==> config.mk <==
export PLATFORM = asap7
export DESIGN_NAME = seq_div_16
export DESIGN_NICKNAME = d
export VERILOG_FILES = /design/src/rtl/seq_div_16.sv
export SDC_FILE = /design/constraint.sdc
export NUM_CORES = 1
export LEC_CHECK = 0
export BUFFER_PORTS_ARGS = -buffer_cell BUFx4_ASAP7_75t_R
export CAP_MARGIN = 20
export CORE_MARGIN = 1
export CORE_UTILIZATION = 64
export CORNER = BC
export CTS_BUF_LIST = BUFx4_ASAP7_75t_R BUFx8_ASAP7_75t_R
export DETAILED_ROUTE_END_ITERATION = 10
export PLACE_DENSITY = 0.87
export SYNTH_ARGS = -nofsm -noshare
export SYNTH_HDL_FRONTEND = slang
export SYNTH_SLANG_ARGS = --single-unit
==> constraint.sdc <==
# times in ps, capacitances in fF
create_clock -name clk -period 620 [get_ports clk]
set_clock_uncertainty 20 [all_clocks]
set_input_delay 93 -clock clk [delete_from_list [all_inputs] [get_ports clk]]
set_output_delay 93 -clock clk [all_outputs]
set_load 1 [all_outputs]
==> src/rtl/seq_div_16.sv <==
// seq_div_16 -- sequential unsigned 32/16 divider (restoring algorithm).
//
// Operands are taken over an in_valid/in_ready handshake. One quotient bit
// is produced per CALC cycle, or two with SEQ_DIV16_RADIX4_EN defined. The
// result is returned over an out_valid/out_ready handshake.
//
// Build option:
//   SEQ_DIV16_RADIX4_EN  defined   : two quotient bits per cycle, 8 CALC cycles
//                        undefined : one quotient bit per cycle, 16 CALC cycles
//
// Parameters:
//   ERR_QUOT   quotient returned on divide-by-zero or quotient overflow
//
// Ports:
//   clk, rst               clock, asynchronous active-high reset
//   in_valid, in_ready     operand handshake (in_ready high only in IDLE)
//   dividend[31:0]         unsigned dividend
//   divisor[15:0]          unsigned divisor
//   out_valid, out_ready   result handshake (out_valid high only in DONE)
//   quotient[15:0]         unsigned quotient
//   remainder[15:0]        unsigned remainder
//   div_zero               divisor was zero
//   overflow               quotient does not fit in 16 bits (or div_zero)
//   busy                   iteration in progress (CALC)
module seq_div_16 #(
  parameter logic [15:0] ERR_QUOT = 16'hFFFF
) (
  input  logic        clk,
  input  logic        rst,
  input  logic        in_valid,
  output logic        in_ready,
  input  logic [31:0] dividend,
  input  logic [15:0] divisor,
  output logic        out_valid,
  input  logic        out_ready,
  output logic [15:0] quotient,
  output logic [15:0] remainder,
  output logic        div_zero,
  output logic        overflow,
  output logic        busy
);

`ifdef SEQ_DIV16_RADIX4_EN
  localparam logic [3:0] CNT_LOAD = 4'd7;
`else
  localparam logic [3:0] CNT_LOAD = 4'd15;
`endif

  typedef enum logic [1:0] {S_IDLE, S_CALC, S_DONE} state_t;

  state_t      state, state_nxt;
  logic [3:0]  cnt;
  logic        err_pend;   // operands rejected: report ERR_QUOT
  logic        dz_pend;    // rejected because divisor was zero

  // Working datapath: partial remainder, dividend/quotient shift register, divisor.
  logic [15:0] pr;
  logic [15:0] lo;
  logic [15:0] dvs;
  logic [15:0] pr_step;
  logic [15:0] lo_step;
  logic [16:0] s1;

  // One restoring step. The shifted value is 17 bits wide, but after a
  // successful subtract the difference is below the divisor, so the low
  // 16 bits of the modular difference are exact.
  // Returns {quotient_bit, new_partial_remainder}.
  function automatic logic [16:0] div_step(input logic [15:0] pr_in,
                                           input logic        bit_in,
                                           input logic [15:0] d);
    logic [16:0] sh;
    logic [15:0] diff;
    sh   = {pr_in, bit_in};
    diff = sh[15:0] - d;
    if (sh >= {1'b0, d}) return {1'b1, diff};
    else                 return {1'b0, sh[15:0]};
  endfunction

  // Dividend bits leave lo at the MSB while quotient bits enter at the LSB,
  // so lo holds the full quotient after the last step.
`ifdef SEQ_DIV16_RADIX4_EN
  logic [16:0] s2;
  always_comb begin
    s1      = div_step(pr, lo[15], dvs);
    s2      = div_step(s1[15:0], lo[14], dvs);
    pr_step = s2[15:0];
    lo_step = {lo[13:0], s1[16], s2[16]};
  end
`else
  always_comb begin
    s1      = div_step(pr, lo[15], dvs);
    pr_step = s1[15:0];
    lo_step = {lo[14:0], s1[16]};
  end
`endif

  // Next state and handshake outputs. Rejected operands still spend one
  // cycle in CALC (counter loaded with zero) so the error result appears
  // one edge after acceptance.
  always_comb begin
    state_nxt = state;
    in_ready  = 1'b0;
    out_valid = 1'b0;
    busy      = 1'b0;
    case (state)
      S_IDLE: begin
        in_ready = 1'b1;
        if (in_valid) state_nxt = S_CALC;
      end
      S_CALC: begin
        busy = 1'b1;
        if (cnt == 4'd0) state_nxt = S_DONE;
      end
      S_DONE: begin
        out_valid = 1'b1;
        if (out_ready) state_nxt = S_IDLE;
      end
      default: state_nxt = S_IDLE;
    endcase
  end

  // Control and result registers.
  always_ff @(posedge clk or posedge rst) begin
    if (rst) begin
      state     <= S_IDLE;
      cnt       <= 4'd0;
      err_pend  <= 1'b0;
      dz_pend   <= 1'b0;
      quotient  <= 16'd0;
      remainder <= 16'd0;
      div_zero  <= 1'b0;
      overflow  <= 1'b0;
    end else begin
      state <= state_nxt;
      if (state == S_IDLE && in_valid) begin
        // divisor==0 also satisfies the high-half comparison.
        err_pend <= (dividend[31:16] >= divisor);
        dz_pend  <= (divisor == 16'd0);
        cnt      <= (dividend[31:16] >= divisor) ? 4'd0 : CNT_LOAD;
      end else if (state == S_CALC) begin
        if (cnt == 4'd0) begin
          // lo still holds dividend[15:0] here on the error path.
          quotient  <= err_pend ? ERR_QUOT : lo_step;
          remainder <= err_pend ? lo       : pr_step;
          div_zero  <= dz_pend;
          overflow  <= err_pend;
        end else begin
          cnt <= cnt - 4'd1;
        end
      end
    end
  end

  // Datapath registers: no reset needed, always loaded before use.
  always_ff @(posedge clk) begin
    if (state == S_IDLE && in_valid) begin
      pr  <= dividend[31:16];
      lo  <= dividend[15:0];
      dvs <= divisor;
    end else if (state == S_CALC) begin
      pr <= pr_step;
      lo <= lo_step;
    end
  end

endmodule

# Yosys cells after proc, flatten, opt, wreduce, memory -nomap -nowiden
# Cells that the tools add are included.
# word_totals
rom_bits	0
reg_bits	90
latch_bits	0
ram_bits	0
mem_count	0
in_bits	52
# classes
div	0
n_eq_ne	6
reduce_logical	8
n_addsub	2
bitwise	1
mux	18
shift	0
multipliers	0
order_cmp	2
# op_table
cell	n
2-to-1 mux 16 bit	6
greater-or-equal comparator 17 x 16 -> 1 bit	1
2-to-1 mux 17 bit	1
greater-or-equal comparator 16 bit	1
logical NOT 16 bit	1
2-to-1 mux 4 bit	4
subtractor 16 bit	1
2-to-1 mux 2 bit	3
inequality test 2 bit, second input constant	3
case mux 2 bit (3 select lines)	1
AND reduction 3 bit	2
logical NOT 4 bit	1
subtractor 4 x 1 -> 4 bit, second input constant	1
2-to-1 mux 1 bit	3
== test 2 x 1 -> 1 bit, second input constant	1
== test 2 bit, second input constant	1
logical NOT 2 bit	1
inequality test 2 x 1 -> 1 bit, second input constant	1
AND reduction 2 bit	1
nonzero test 2 bit	1
logical AND 1 bit	1
NOT 1 bit	1

# Depth between registers and ports, before layout
# Gate-level depths: netlist (run 1).
# logic_depth
ltp_word	4
depth_mapped	10
depth_no_buf	10

# Worst setup path before layout (run 1)
# OpenSTA, ideal clock, no wires.
# synth_timing
kind	input to register
startpoint	in divisor[14]
endpoint	reg cnt[3]
setup_slack_ps	329.4
path_buffers	0
arrival_time_ps	255.9
setup_ps	14.7
cell_stages	7
path_cell_list	XNOR2x2 > OA211x2 > OA211x2 > AO221x1 > AO21x1 > OA211x2 > INVx1
# synth_between
elab_chain_len	3
# synth_lines
item	line_no	rtl
from (decl)	33	input logic [15:0] divisor,
greater-or-equal comparator 16 bit	139	cnt <= (dividend[31:16] >= divisor) ? 4'd0 : CNT_LOAD;
2-to-1 mux 4 bit	139	
2-to-1 mux 4 bit	135	if (state == S_IDLE && in_valid) begin
to (signal assigned)	139	
to (signal assigned)	148	cnt <= cnt - 4'd1;
to (decl)	52	logic [3:0] cnt;
# Every way passes these cells.
# A chain may end at the register's enable or synchronous reset.

# Final worst setup path (run 1)
# layout_timing
startpoint	reg state[0]
endpoint	reg remainder[12]
# layout_between
elab_chain_len	4
elab_cells_between_ends	5
classes_between	eq/ne: 1; bitwise: 1; reduce/logical: 3
# layout_lines
item	line_no	rtl
from (decl)	51	state_t state, state_nxt;
from (signal assigned)	134	state <= state_nxt;
logical NOT 2 bit	135	
logical AND 1 bit	135	
NOT 1 bit (no line)	-	
AND reduction 3 bit (no line) (*)	-	
to (signal assigned)	144	remainder <= err_pend ? lo : pr_step;
to (decl)	37	output logic [15:0] remainder,
# Every way passes the cells marked *; elsewhere a longest branch is shown, timed or not.

==> flow_summary.yaml, run 1 <==
critical_path:
  cp_slowest_cell: "NAND2x1"
  endpoint_kind: "register"
  startpoint_type: "register"
  arrival_ps: 417
  path_cells: "INVx1, AND2x2, NAND2x1, AO21x1, AO32x1, AO21x2"
  critPathRequiredTime_ps: 637
  cp_slowest_stage_delay_ps: 119
  crit_fanout: 38
  critPathKind: "reg2reg"
detailed_routing:
  drt_iter0_markers: 172
  m2_length_um: 610
  drc: 0
  antenna_left: 0
  viasPerCell: 7.61
  m4WireLength_um: 211
  wl_per_cell_um: 2.13
  drtPass1Iterations: 4
  route.m3.wl_um: 910
  wl_mm: 1.81
  num_vias: 6465
sta:
  finalWorstSetupSlack_ps: 220
  hold_viol_final: 0
  period_minus_slack_ps: 400
  final.setup.tns_ps: 0
  max_freq_ghz: 2.50
  setup_viol: 0
  grt_setup_unrepaired: "false"
  fin_crit_sh_pct: 64.5
  timing.hold.ws_ps: 19.6
  slew-limit-headroom_pct: 26.5
  finalMaxSlewViolations: 0
  worst_slew_pin_slew_ps: 235
placed_design:
  gp_congestion: 0.562
  port_buffers: 88
  hpwl_mm: 1.36
  pre_cts_ws_ps: 238
  placed_cell_area_sq_um: 93.4
power_and_ir_drop:
  switchingPower_uw: 739
  clock_power_share_pct: 6.8
  swShare_pct: 39.6
  ir_worst_vdd_v: 0.00619
  p_int_mw: 1.13
  p_seq_share_pct: 28.8
  comb_power_share_pct: 64.4
  powerDensity_nw_per_um2: 19600
  p_leak_nw: 55.3
synthesis:
  synth.yosys.warnings: 1
  ys_ff_latch: 90
  synth_area_per_cell_sq_um: 0.126
  ys_seq_area_share_pct: 36.1
  synth_area_sq_um: 82.9
  ys_async_sr_fraction_pct: 46.7
  synth_ff_type: "DFFHQNx1"
  syn-instance-count: 656
  ys_types: 37
cells_and_area:
  fin_util_pct: 75.8
  layout.cell_area.non_filler_sq_um: 95.2
  n_antenna_cell: 0
  drive_above_1_share_pct: 32.7
  syn2layout_area_growth_pct: 14.8
  fin_nets: 815
flow_run:
  maxCapViolCount: 0
grt:
  grt.overflow.total: 0
  grt_pass1_wl_mm: 2.86
  grt_usage_pct: 12.4
  grt_pass1_vias: 5952
  grt_start_max_net_pins: 48
run_status:
  status: "complete, no violations"
cts:
  root_buffer: "BUFx4"
  cts_buffer_depth: 2
  cts_setup_buffers: 0
  htreeDepth: 3
  cts_buffers: 9
  clk_pin_slew_worst_paths_ps: 22
  cts_sinks: 90
  cts_resized: 0
  insertion_delay_ps: 50
  cts_tree: "built"
  holdBufCountCts: 0
floorplan:
  die_w_um: 13.4
  core_sq_um: 126
  rows: 41
  start_util_pct: 66.0
  die_area_sq_um: 179
  ios: 89
  die_h_um: 13.4
min_path:
  hold_class: "reg2reg"
-- layout make-up --
cell class / instances / area (sq um)
multi-input cells: 412 / 45.0
fillers: 654 / 30.4
flip-flops and latches: 90 / 29.9
repair buffers: 90 / 9.16
inverters: 117 / 5.15
well taps: 82 / 2.39
tie cells: 42 / 1.84
clock buffers: 9 / 0.919
clock inverters: 7 / 0.816
-- Yosys cell counts, drive strengths merged (5+ instances only) --
library cell  number  area share, %
MAJ               11            1.7
AO32              25            3.5
INV              117            6.2
AOI22              5           0.88
XNOR2             36            7.0
AOI21             16            2.3
AO22              12            1.9
OR2               13            1.4
AND2              39            4.1
NAND2             11            1.2
AND4               5           0.62
OA21              11            1.4
DFFASRHQN         42             19
OAI21             16            2.3
AO21              65            6.9
OA211             23            3.2
NOR2              12            1.3
BUF               36            3.4
AND3              38            4.0
DFFHQN            48             17
OR3               37            3.9
AO221             20            3.5
XOR2               5           0.97
-- cells by family (layout without fill, tap and decap cells) --
group | after synthesis | count (layout) | share of synthesized area [%]
fa+ha+maj | 12 | 12 | 1.99
other cells | 1 | 42 | 0.0528
xor+xnor | 41 | 41 | 7.97
simple gates | 160 | 160 | 17.1
buf+inv | 153 | 223 | 9.57
compound gates | 199 | 199 | 27.2
flops | 90 | 90 | 36.1
-- power by group through the flow --
stage | Combinational, mW | Clock [mW] | Sequential (mW)
floorplan | 1.05 | 0 | 0.513
global placement | 1.18 | 0 | 0.542
detailed placement | 1.19 | 0 | 0.545
CTS | 1.20 | 0.127 | 0.536
global route | 1.25 | 0.133 | 0.545
finish | 1.20 | 0.126 | 0.538
-- placed cells by master, fill, tap and decap left out, types with 2 or more instances in the layout --
cell         Yosys  layout
DFFHQNx1        48      48
AND3x1          38      38
AO221x1         20      20
OAI21x1         16      16
NAND2x1         11      11
AND4x1           5       5
NOR2x1          12      12
AO22x1          12      12
XNOR2x1          2       2
XNOR2x2         34      34
OR2x2           13      13
OR3x2            2       2
BUFx3            1       2
AOI21x1         16      16
INVx1          116     116
OA21x2          11      11
AND2x2          39      39
AO32x1          25      25
OR4x1            4       4
INVx3            1       4
OA211x2         23      23
OR3x1           35      35
TIEHIx1          1      42
AOI211x1         3       3
XOR2x2           5       5
MAJx2           11      11
AO21x1          60      60
AOI22x1          5       5
BUFx4            0      97
AO21x2           5       5
DFFASRHQNx1     42      42
-- worst max-delay path, delay by kind of cell (launching register included) --
family	cells	cell delay [ps]
DFF	1	53
AOI/OAI and AO/OA	3	57
and+or+nand+nor	2	183
buffers and inverters	1	51
-- metal layers --
layer	share of wire [%]	up-vias	global-route usage (%)
M1	-	2424	-
M2	34	3434	28.3
M3	50	535	25.3
M4	12	72	2.92
M5	4.0	0	3.98
M6	0	0	0
M7	0	-	0
-- metrics by stage --
step | std cells | power [mW]
6_report | 849 | 1.87
5_1_grt | 849 | 1.92
4_1_cts | 849 | 1.86
3_5_place_dp | 833 | 1.74
3_3_place_gp | 833 | 1.72
2_1_floorplan | 697 | 1.57
-- state kept, by name, indices dropped and copies added (netlist names), 2 cells and up --
| register | cells |
|---|---|
| cnt | 4 |
| dvs | 16 |
| lo | 16 |
| pr | 16 |
| quotient | 16 |
| remainder | 16 |
| state | 2 |
-- final timing paths --
check	from	end	slack, ps	depth (start not counted)
setup / recovery	state[0]	remainder[12]	220	6
hold / removal	quotient[0]	quotient[0]	20	1
setup reg to reg	state[0]	remainder[12]	220	6
hold reg to reg	quotient[0]	quotient[0]	20	1
max in group asynchronous	rst	remainder[9]	495	3
min in group asynchronous	rst	div_zero	53	3
No activity file was read; power rests on OpenSTA's default activity.
==> run 2: changes to the inputs <==
--- a/config.mk
+++ b/config.mk
@@ -5,14 +5,15 @@
 export SDC_FILE = /design/constraint.sdc
 export NUM_CORES = 1
 export LEC_CHECK = 0
+export ABC_AREA = 1
 export BUFFER_PORTS_ARGS = -buffer_cell BUFx4_ASAP7_75t_R
 export CAP_MARGIN = 20
 export CORE_MARGIN = 1
-export CORE_UTILIZATION = 64
+export CORE_UTILIZATION = 60
 export CORNER = BC
 export CTS_BUF_LIST = BUFx4_ASAP7_75t_R BUFx8_ASAP7_75t_R
 export DETAILED_ROUTE_END_ITERATION = 10
-export PLACE_DENSITY = 0.87
+export PLACE_DENSITY = 0.82
 export SYNTH_ARGS = -nofsm -noshare
 export SYNTH_HDL_FRONTEND = slang
 export SYNTH_SLANG_ARGS = --single-unit
==> constraint.sdc (replaced) <==
# times in ps, capacitances in fF
create_clock -name clk -period 370 [get_ports clk]
set_clock_uncertainty 20 [all_clocks]
set_input_delay 55.5 -clock clk [delete_from_list [all_inputs] [get_ports clk]]
set_output_delay 55.5 -clock clk [all_outputs]
set_load 1 [all_outputs]
==> run 2 against run 1 <==
Global-route usage is 1.2 points lower. Area after synthesis grew 9.2%. Critical endpoint is now remainder[11]. Synthesized cell count grew 7.8%. Cell area rose by 8.5%. Non-clock buffer count grew 5. Via count down 1.4%. Final cell count up 7.5%. Core utilization is 6.2 points lower. Hold slack worse by 16 ps.
==> flow_summary.yaml, run 2 <==
sta:
  max_freq_ghz: 3.12
  hold_viol_final: 0
  fin_crit_sh_pct: 86.7
  slew-limit-headroom_pct: 52.1
  finalMaxSlewViolations: 0
  period_minus_slack_ps: 321
  final.setup.tns_ps: 0
  worst_slew_pin_slew_ps: 153
  setup_viol: 0
  grt_setup_unrepaired: "false"
grt:
  use_m3_pct: 24.7
  grt.overflow.total: 0
  grtUsagem4_pct: 2.12
  grtUsagem2_pct: 23.6
  grt.busiest_layer: "M3"
  grt_start_max_net_pins: 43
  grt_usage_pct: 11.2
  grt_pass1_wl_mm: 2.95
  grt_pass1_vias: 6208
synthesis:
  synth_area_per_cell_sq_um: 0.128
  synth_ff_type: "DFFHQNx1"
  netlist_top_cells_count: "127 x INVx1, 80 x NOR2x1, 73 x OAI21x1"
  syn-instance-count: 707
  ys_seq_area_share_pct: 33.1
  yosys-top-cells-area: "DFFASRHQNx1 18%, DFFHQNx1 15%, OAI21x1 9.4%, AOI22x1 8.2%, NOR2x1 7.7%"
  synth_area_leader_cell: "DFFASRHQNx1"
  synth.yosys.warnings: 1
  ys_types: 33
  ys_async_sr_fraction_pct: 46.7
  synth_area_sq_um: 90.5
  synth_top_area_share_pct: 17.6
  synth_most_common_cell: "INVx1"
  ys_ff_latch: 90
cells_and_area:
  fin_nets: 871
  final_common_cell: "INVx1"
  drive_above_1_share_pct: 23.5
  n_antenna_cell: 0
  syn2layout_area_growth_pct: 14.1
  fillerInstances: 809
  layout_common_cells: "127 x INVx1, 99 x BUFx4, 80 x NOR2x1, 73 x OAI21x1, 52 x NAND2x1"
cts:
  cts_buffers: 9
  insertion_delay_ps: 49
  clk_pin_slew_worst_paths_ps: 22
  cts_resized: 0
  cts_setup_buffers: 0
  cts_buffer_depth: 2
  htreeDepth: 3
  cts_tree: "built"
  cts_sinks: 90
  holdBufCountCts: 0
  root_buffer: "BUFx4"
detailed_routing:
  m2_length_um: 612
  drt_iter0_markers: 127
  antenna_left: 0
  drc: 0
  num_vias: 6376
  wl_per_cell_um: 2.00
  m4WireLength_um: 155
  viasPerCell: 6.98
  route.m3.wl_um: 991
  wl_mm: 1.82
  drtPass1Iterations: 4
critical_path:
  critPathRequiredTime_ps: 383
  r2r-end: "remainder[11]"
  endpoint_kind: "register"
  cp_slowest_cell: "DFFHQNx1"
  crit_fanout: 16
  crit_top_cell: "OAI21x1"
  startpoint_type: "register"
  path_cells: "XOR2x2, NOR2x2, INVx1, NOR2x1, AOI21x1, OAI21x1, NOR2x2, BUFx6f, NAND2x2, OAI21x1, OAI21x1"
  arrival_ps: 334
  r2r_slack_ps: 49
  rr_startpoint: "pr[5]"
  cp_slowest_stage_delay_ps: 58
  r2r_cells: 11
  critPathKind: "reg2reg"
floorplan:
  die_area_sq_um: 204
  die_w_um: 14.3
  ios: 89
  die_h_um: 14.3
  rows: 45
  start_util_pct: 61.0
  core_sq_um: 148
placed_design:
  port_buffers: 88
  hpwl_mm: 1.46
  gp_congestion: 0.550
flow_run:
  maxCapViolCount: 0
min_path:
  min_path_cells: 3
  hold_class: "in2reg"
  worstHoldStart: "dividend[28]"
  hold_end: "pr[12]"
run_status:
  status: "complete, no violations"
-- run 2: changes by cell type after synthesis, moves of 18 or more --
cell and change:
AND2x2 -32, OA211x2 -23, OAI21x1 +57, AOI22x1 +46, AOI21x1 +22, NOR2x1 +68, NAND2x1 +41, OR3x1 -35
XNOR2x2 -18, AO21x1 -23, XOR2x2 +23, AND3x1 -32, AO221x1 -20
-- run 2: worst max path at each step --
| stage | start | endpoint | slack (ps) | depth (start not counted) |
|---|---|---|---|---|
| 2_1_floorplan | pr[5] | remainder[1] | 94 | 11 |
| 3_3_place_gp | pr[5] | remainder[4] | 59 | 11 |
| 3_5_place_dp | pr[5] | remainder[6] | 55 | 11 |
| 4_1_cts | pr[5] | remainder[11] | 51 | 11 |
| 5_1_grt | pr[5] | remainder[11] | 40 | 11 |
| 6_report | pr[5] | remainder[11] | 49 | 11 |
-- run 2: cells by family after synthesis --
group,share of synthesized area [%]
buf+inv,9.73
flops,33.1
fa+ha+maj,1.10
other cells,0.0483
simple gates,18.9
compound gates,29.3
xor+xnor,7.80
-- run 2: cell type report --
cell class                      count  area [sq um]  area share [%]
Inverter                          129          5.67            5.49
Multi-Input combinational cell    451          51.7            50.1
Sequential cell                    90          29.9            29.0
Timing Repair Buffer               95          9.71            9.40
Tap cell                           90          2.62            2.54
Tie cell                           42          1.84            1.78
Clock inverter                      5         0.671           0.649
Clock buffer                       11          1.12            1.09
-- run 2: layer usage --
layer  part of all wire, %  vias to the layer above
M7                       0                        -
M5                     3.4                        0
M2                      34                     3463
M1                       -                     2481
M3                      54                      357
M6                       0                        0
M4                     8.5                       75
-- run 2: metrics by stage --
stage                     instances  utilization (%)  instance area (sq um)  hold slack, ps  setup WS, ps
after floorplan                 748                -                   92.3            13.8          93.9
after global placement          897             68.4                    101            14.3          58.9
after detailed placement        897             68.4                    101            14.7          54.6
after CTS                       913             69.6                    103            2.85          51.0
after global routing            913             69.6                    103            1.62          40.3
final                           913             69.6                    103            3.96          49.4
-- run 2: critical path: cells and delay by family, from the launching register on --
family                    cells  cell delay [ps]
and+or+nand+nor               4               75
AOI/OAI and AO/OA             4               72
DFF                           1               58
buffers and inverters         2               41
xor gates and xnor gates      1               32
Power of run 2 is left out: the tool's default activity adds up to more than one toggle a clock period on the data nets, which glitch-free logic cannot reach.
==> run 3: changes to the inputs <==
--- a/config.mk
+++ b/config.mk
@@ -7,13 +7,13 @@
 export LEC_CHECK = 0
 export ABC_AREA = 1
 export BUFFER_PORTS_ARGS = -buffer_cell BUFx4_ASAP7_75t_R
-export CAP_MARGIN = 20
+export CAP_MARGIN = 10
 export CORE_MARGIN = 1
 export CORE_UTILIZATION = 60
 export CORNER = BC
 export CTS_BUF_LIST = BUFx4_ASAP7_75t_R BUFx8_ASAP7_75t_R
 export DETAILED_ROUTE_END_ITERATION = 10
-export PLACE_DENSITY = 0.82
+export PLACE_DENSITY_LB_ADDON = 0.2
 export SYNTH_ARGS = -nofsm -noshare
 export SYNTH_HDL_FRONTEND = slang
 export SYNTH_SLANG_ARGS = --single-unit
==> run 3 against run 2 <==
Global-route usage down 0.32 points. Hold slack worse by 0.76 ps. Highest routed layer unchanged. Flip-flop and latch count unchanged. Register-to-register slack about the same. Critical path type unchanged. Cell area unchanged. Worst setup slack better by 1.4 ps.
==> flow_summary.yaml, run 3 (same netlist as run 2, synthesis figures left out) <==
critical_path:
  crit_fanout: 20
  critPathKind: "reg2reg"
  endpoint_kind: "register"
  critPathRequiredTime_ps: 387
  arrival_ps: 336
  startpoint_type: "register"
  r2r_slack_ps: 51
grt:
  grt.overflow.total: 0
  grt_usage_pct: 10.8
  grt_pass1_wl_mm: 2.89
  grt_start_max_net_pins: 56
  grt_pass1_vias: 6123
cells_and_area:
  syn2layout_area_growth_pct: 14.1
  drive_above_1_share_pct: 23.5
  fin_nets: 871
  layout_common_cells: "127 x INVx1, 100 x BUFx4, 80 x NOR2x1, 73 x OAI21x1, 52 x NAND2x1"
  layout.cells.non_filler: 913
  n_antenna_cell: 0
  multi_input_area_sq_um: 51.7
  final_common_cell: "INVx1"
  seq_area_sq_um: 29.9
  fillerInstances: 772
detailed_routing:
  num_vias: 6320
  m2_length_um: 604
  m4WireLength_um: 134
  antenna_left: 0
  drtPass1Iterations: 3
  drt_iter0_markers: 150
  viasPerCell: 6.92
  route.m3.wl_um: 964
  drc: 0
  routed.top_layer: "M5"
  wl_mm: 1.77
  wl_per_cell_um: 1.94
cts:
  cts_resized: 0
  root_buffer: "BUFx4"
  cts_buffer_depth: 2
  cts_buffers: 9
  cts_sinks: 90
  cts_setup_buffers: 0
  holdBufCountCts: 0
  cts_tree: "built"
  htreeDepth: 3
  insertion_delay_ps: 51
  clk_pin_slew_worst_paths_ps: 22
floorplan:
  die_w_um: 14.3
  rows: 45
  die_area_sq_um: 204
  die_h_um: 14.3
  start_util_pct: 61.0
  core_sq_um: 148
  ios: 89
placed_design:
  gp_congestion: 0.545
  dp_cells: 897
  port_buffers: 88
  hpwl_mm: 1.42
sta:
  final.setup.tns_ps: 0
  period_minus_slack_ps: 319
  fin_crit_sh_pct: 86.3
  finalMaxSlewViolations: 0
  max_freq_ghz: 3.13
  grt_setup_unrepaired: "false"
  worst_slew_pin_slew_ps: 175
  setup_viol: 0
  slew-limit-headroom_pct: 45.5
  hold_viol_final: 0
min_path:
  hold_class: "in2reg"
flow_run:
  maxCapViolCount: 0
run_status:
  status: "complete, no violations"
-- run 3: changes by cell type in the layout (fill, tap and decap cells not counted), sizes merged --
| cell | change |
|---|---|
| INV | -1 |
| BUF | +2 |
| CKINVDC | -1 |
-- run 3: layer usage --
| layer | up-vias | GRT usage, % |
|---|---|---|
| M7 | - | 0 |
| M6 | 0 | 0 |
| M5 | 0 | 3.03 |
| M4 | 76 | 3.00 |
| M3 | 308 | 23.9 |
| M2 | 3454 | 22.4 |
| M1 | 2482 | - |
-- run 3: final timing paths --
path / startpoint / endpoint / cells past startpoint
max in group asynchronous: rst / quotient[3] / 3
setup reg to reg: pr[5] / remainder[0] / 11
hold reg to reg: lo[12] / quotient[13] / 1
min in group asynchronous: rst / overflow / 3
setup / recovery: pr[5] / remainder[0] / 11
hold / removal: out_ready / state[1] / 3
-- run 3: metrics by stage --
stage	setup slack, ps	instance area, sq um	hold WS [ps]	util (%)
finish	50.8	103	3.20	69.6
CTS	61.2	103	2.17	69.6
detailed placement	63.8	102	14.9	68.5
floorplan	93.9	92.3	13.8	-
global placement	68.6	102	14.3	68.5
global route	47.1	103	0.917	69.6
-- run 3: layout make-up --
class / instances / area share (%)
multi-input cells: 451 / 50.1
tie cells: 42 / 1.78
clock inverters: 3 / 0.268
inverters: 129 / 5.49
repair buffers: 95 / 9.52
clock buffers: 13 / 1.36
well taps: 90 / 2.54
flip-flops and latches: 90 / 29.0
-- run 3: critical path: stages, from the launching register on --
cell and delay, ps:
DFFHQNx1 58, XOR2x2 32, NOR2x2 14, INVx1 9, NOR2x1 13, AOI21x1 11
OAI21x1 37, NOR2x2 27, BUFx6f 28, NOR2x1 22, OAI21x1 9, NAND2x1 10
Power of run 3 is left out for the same reason.
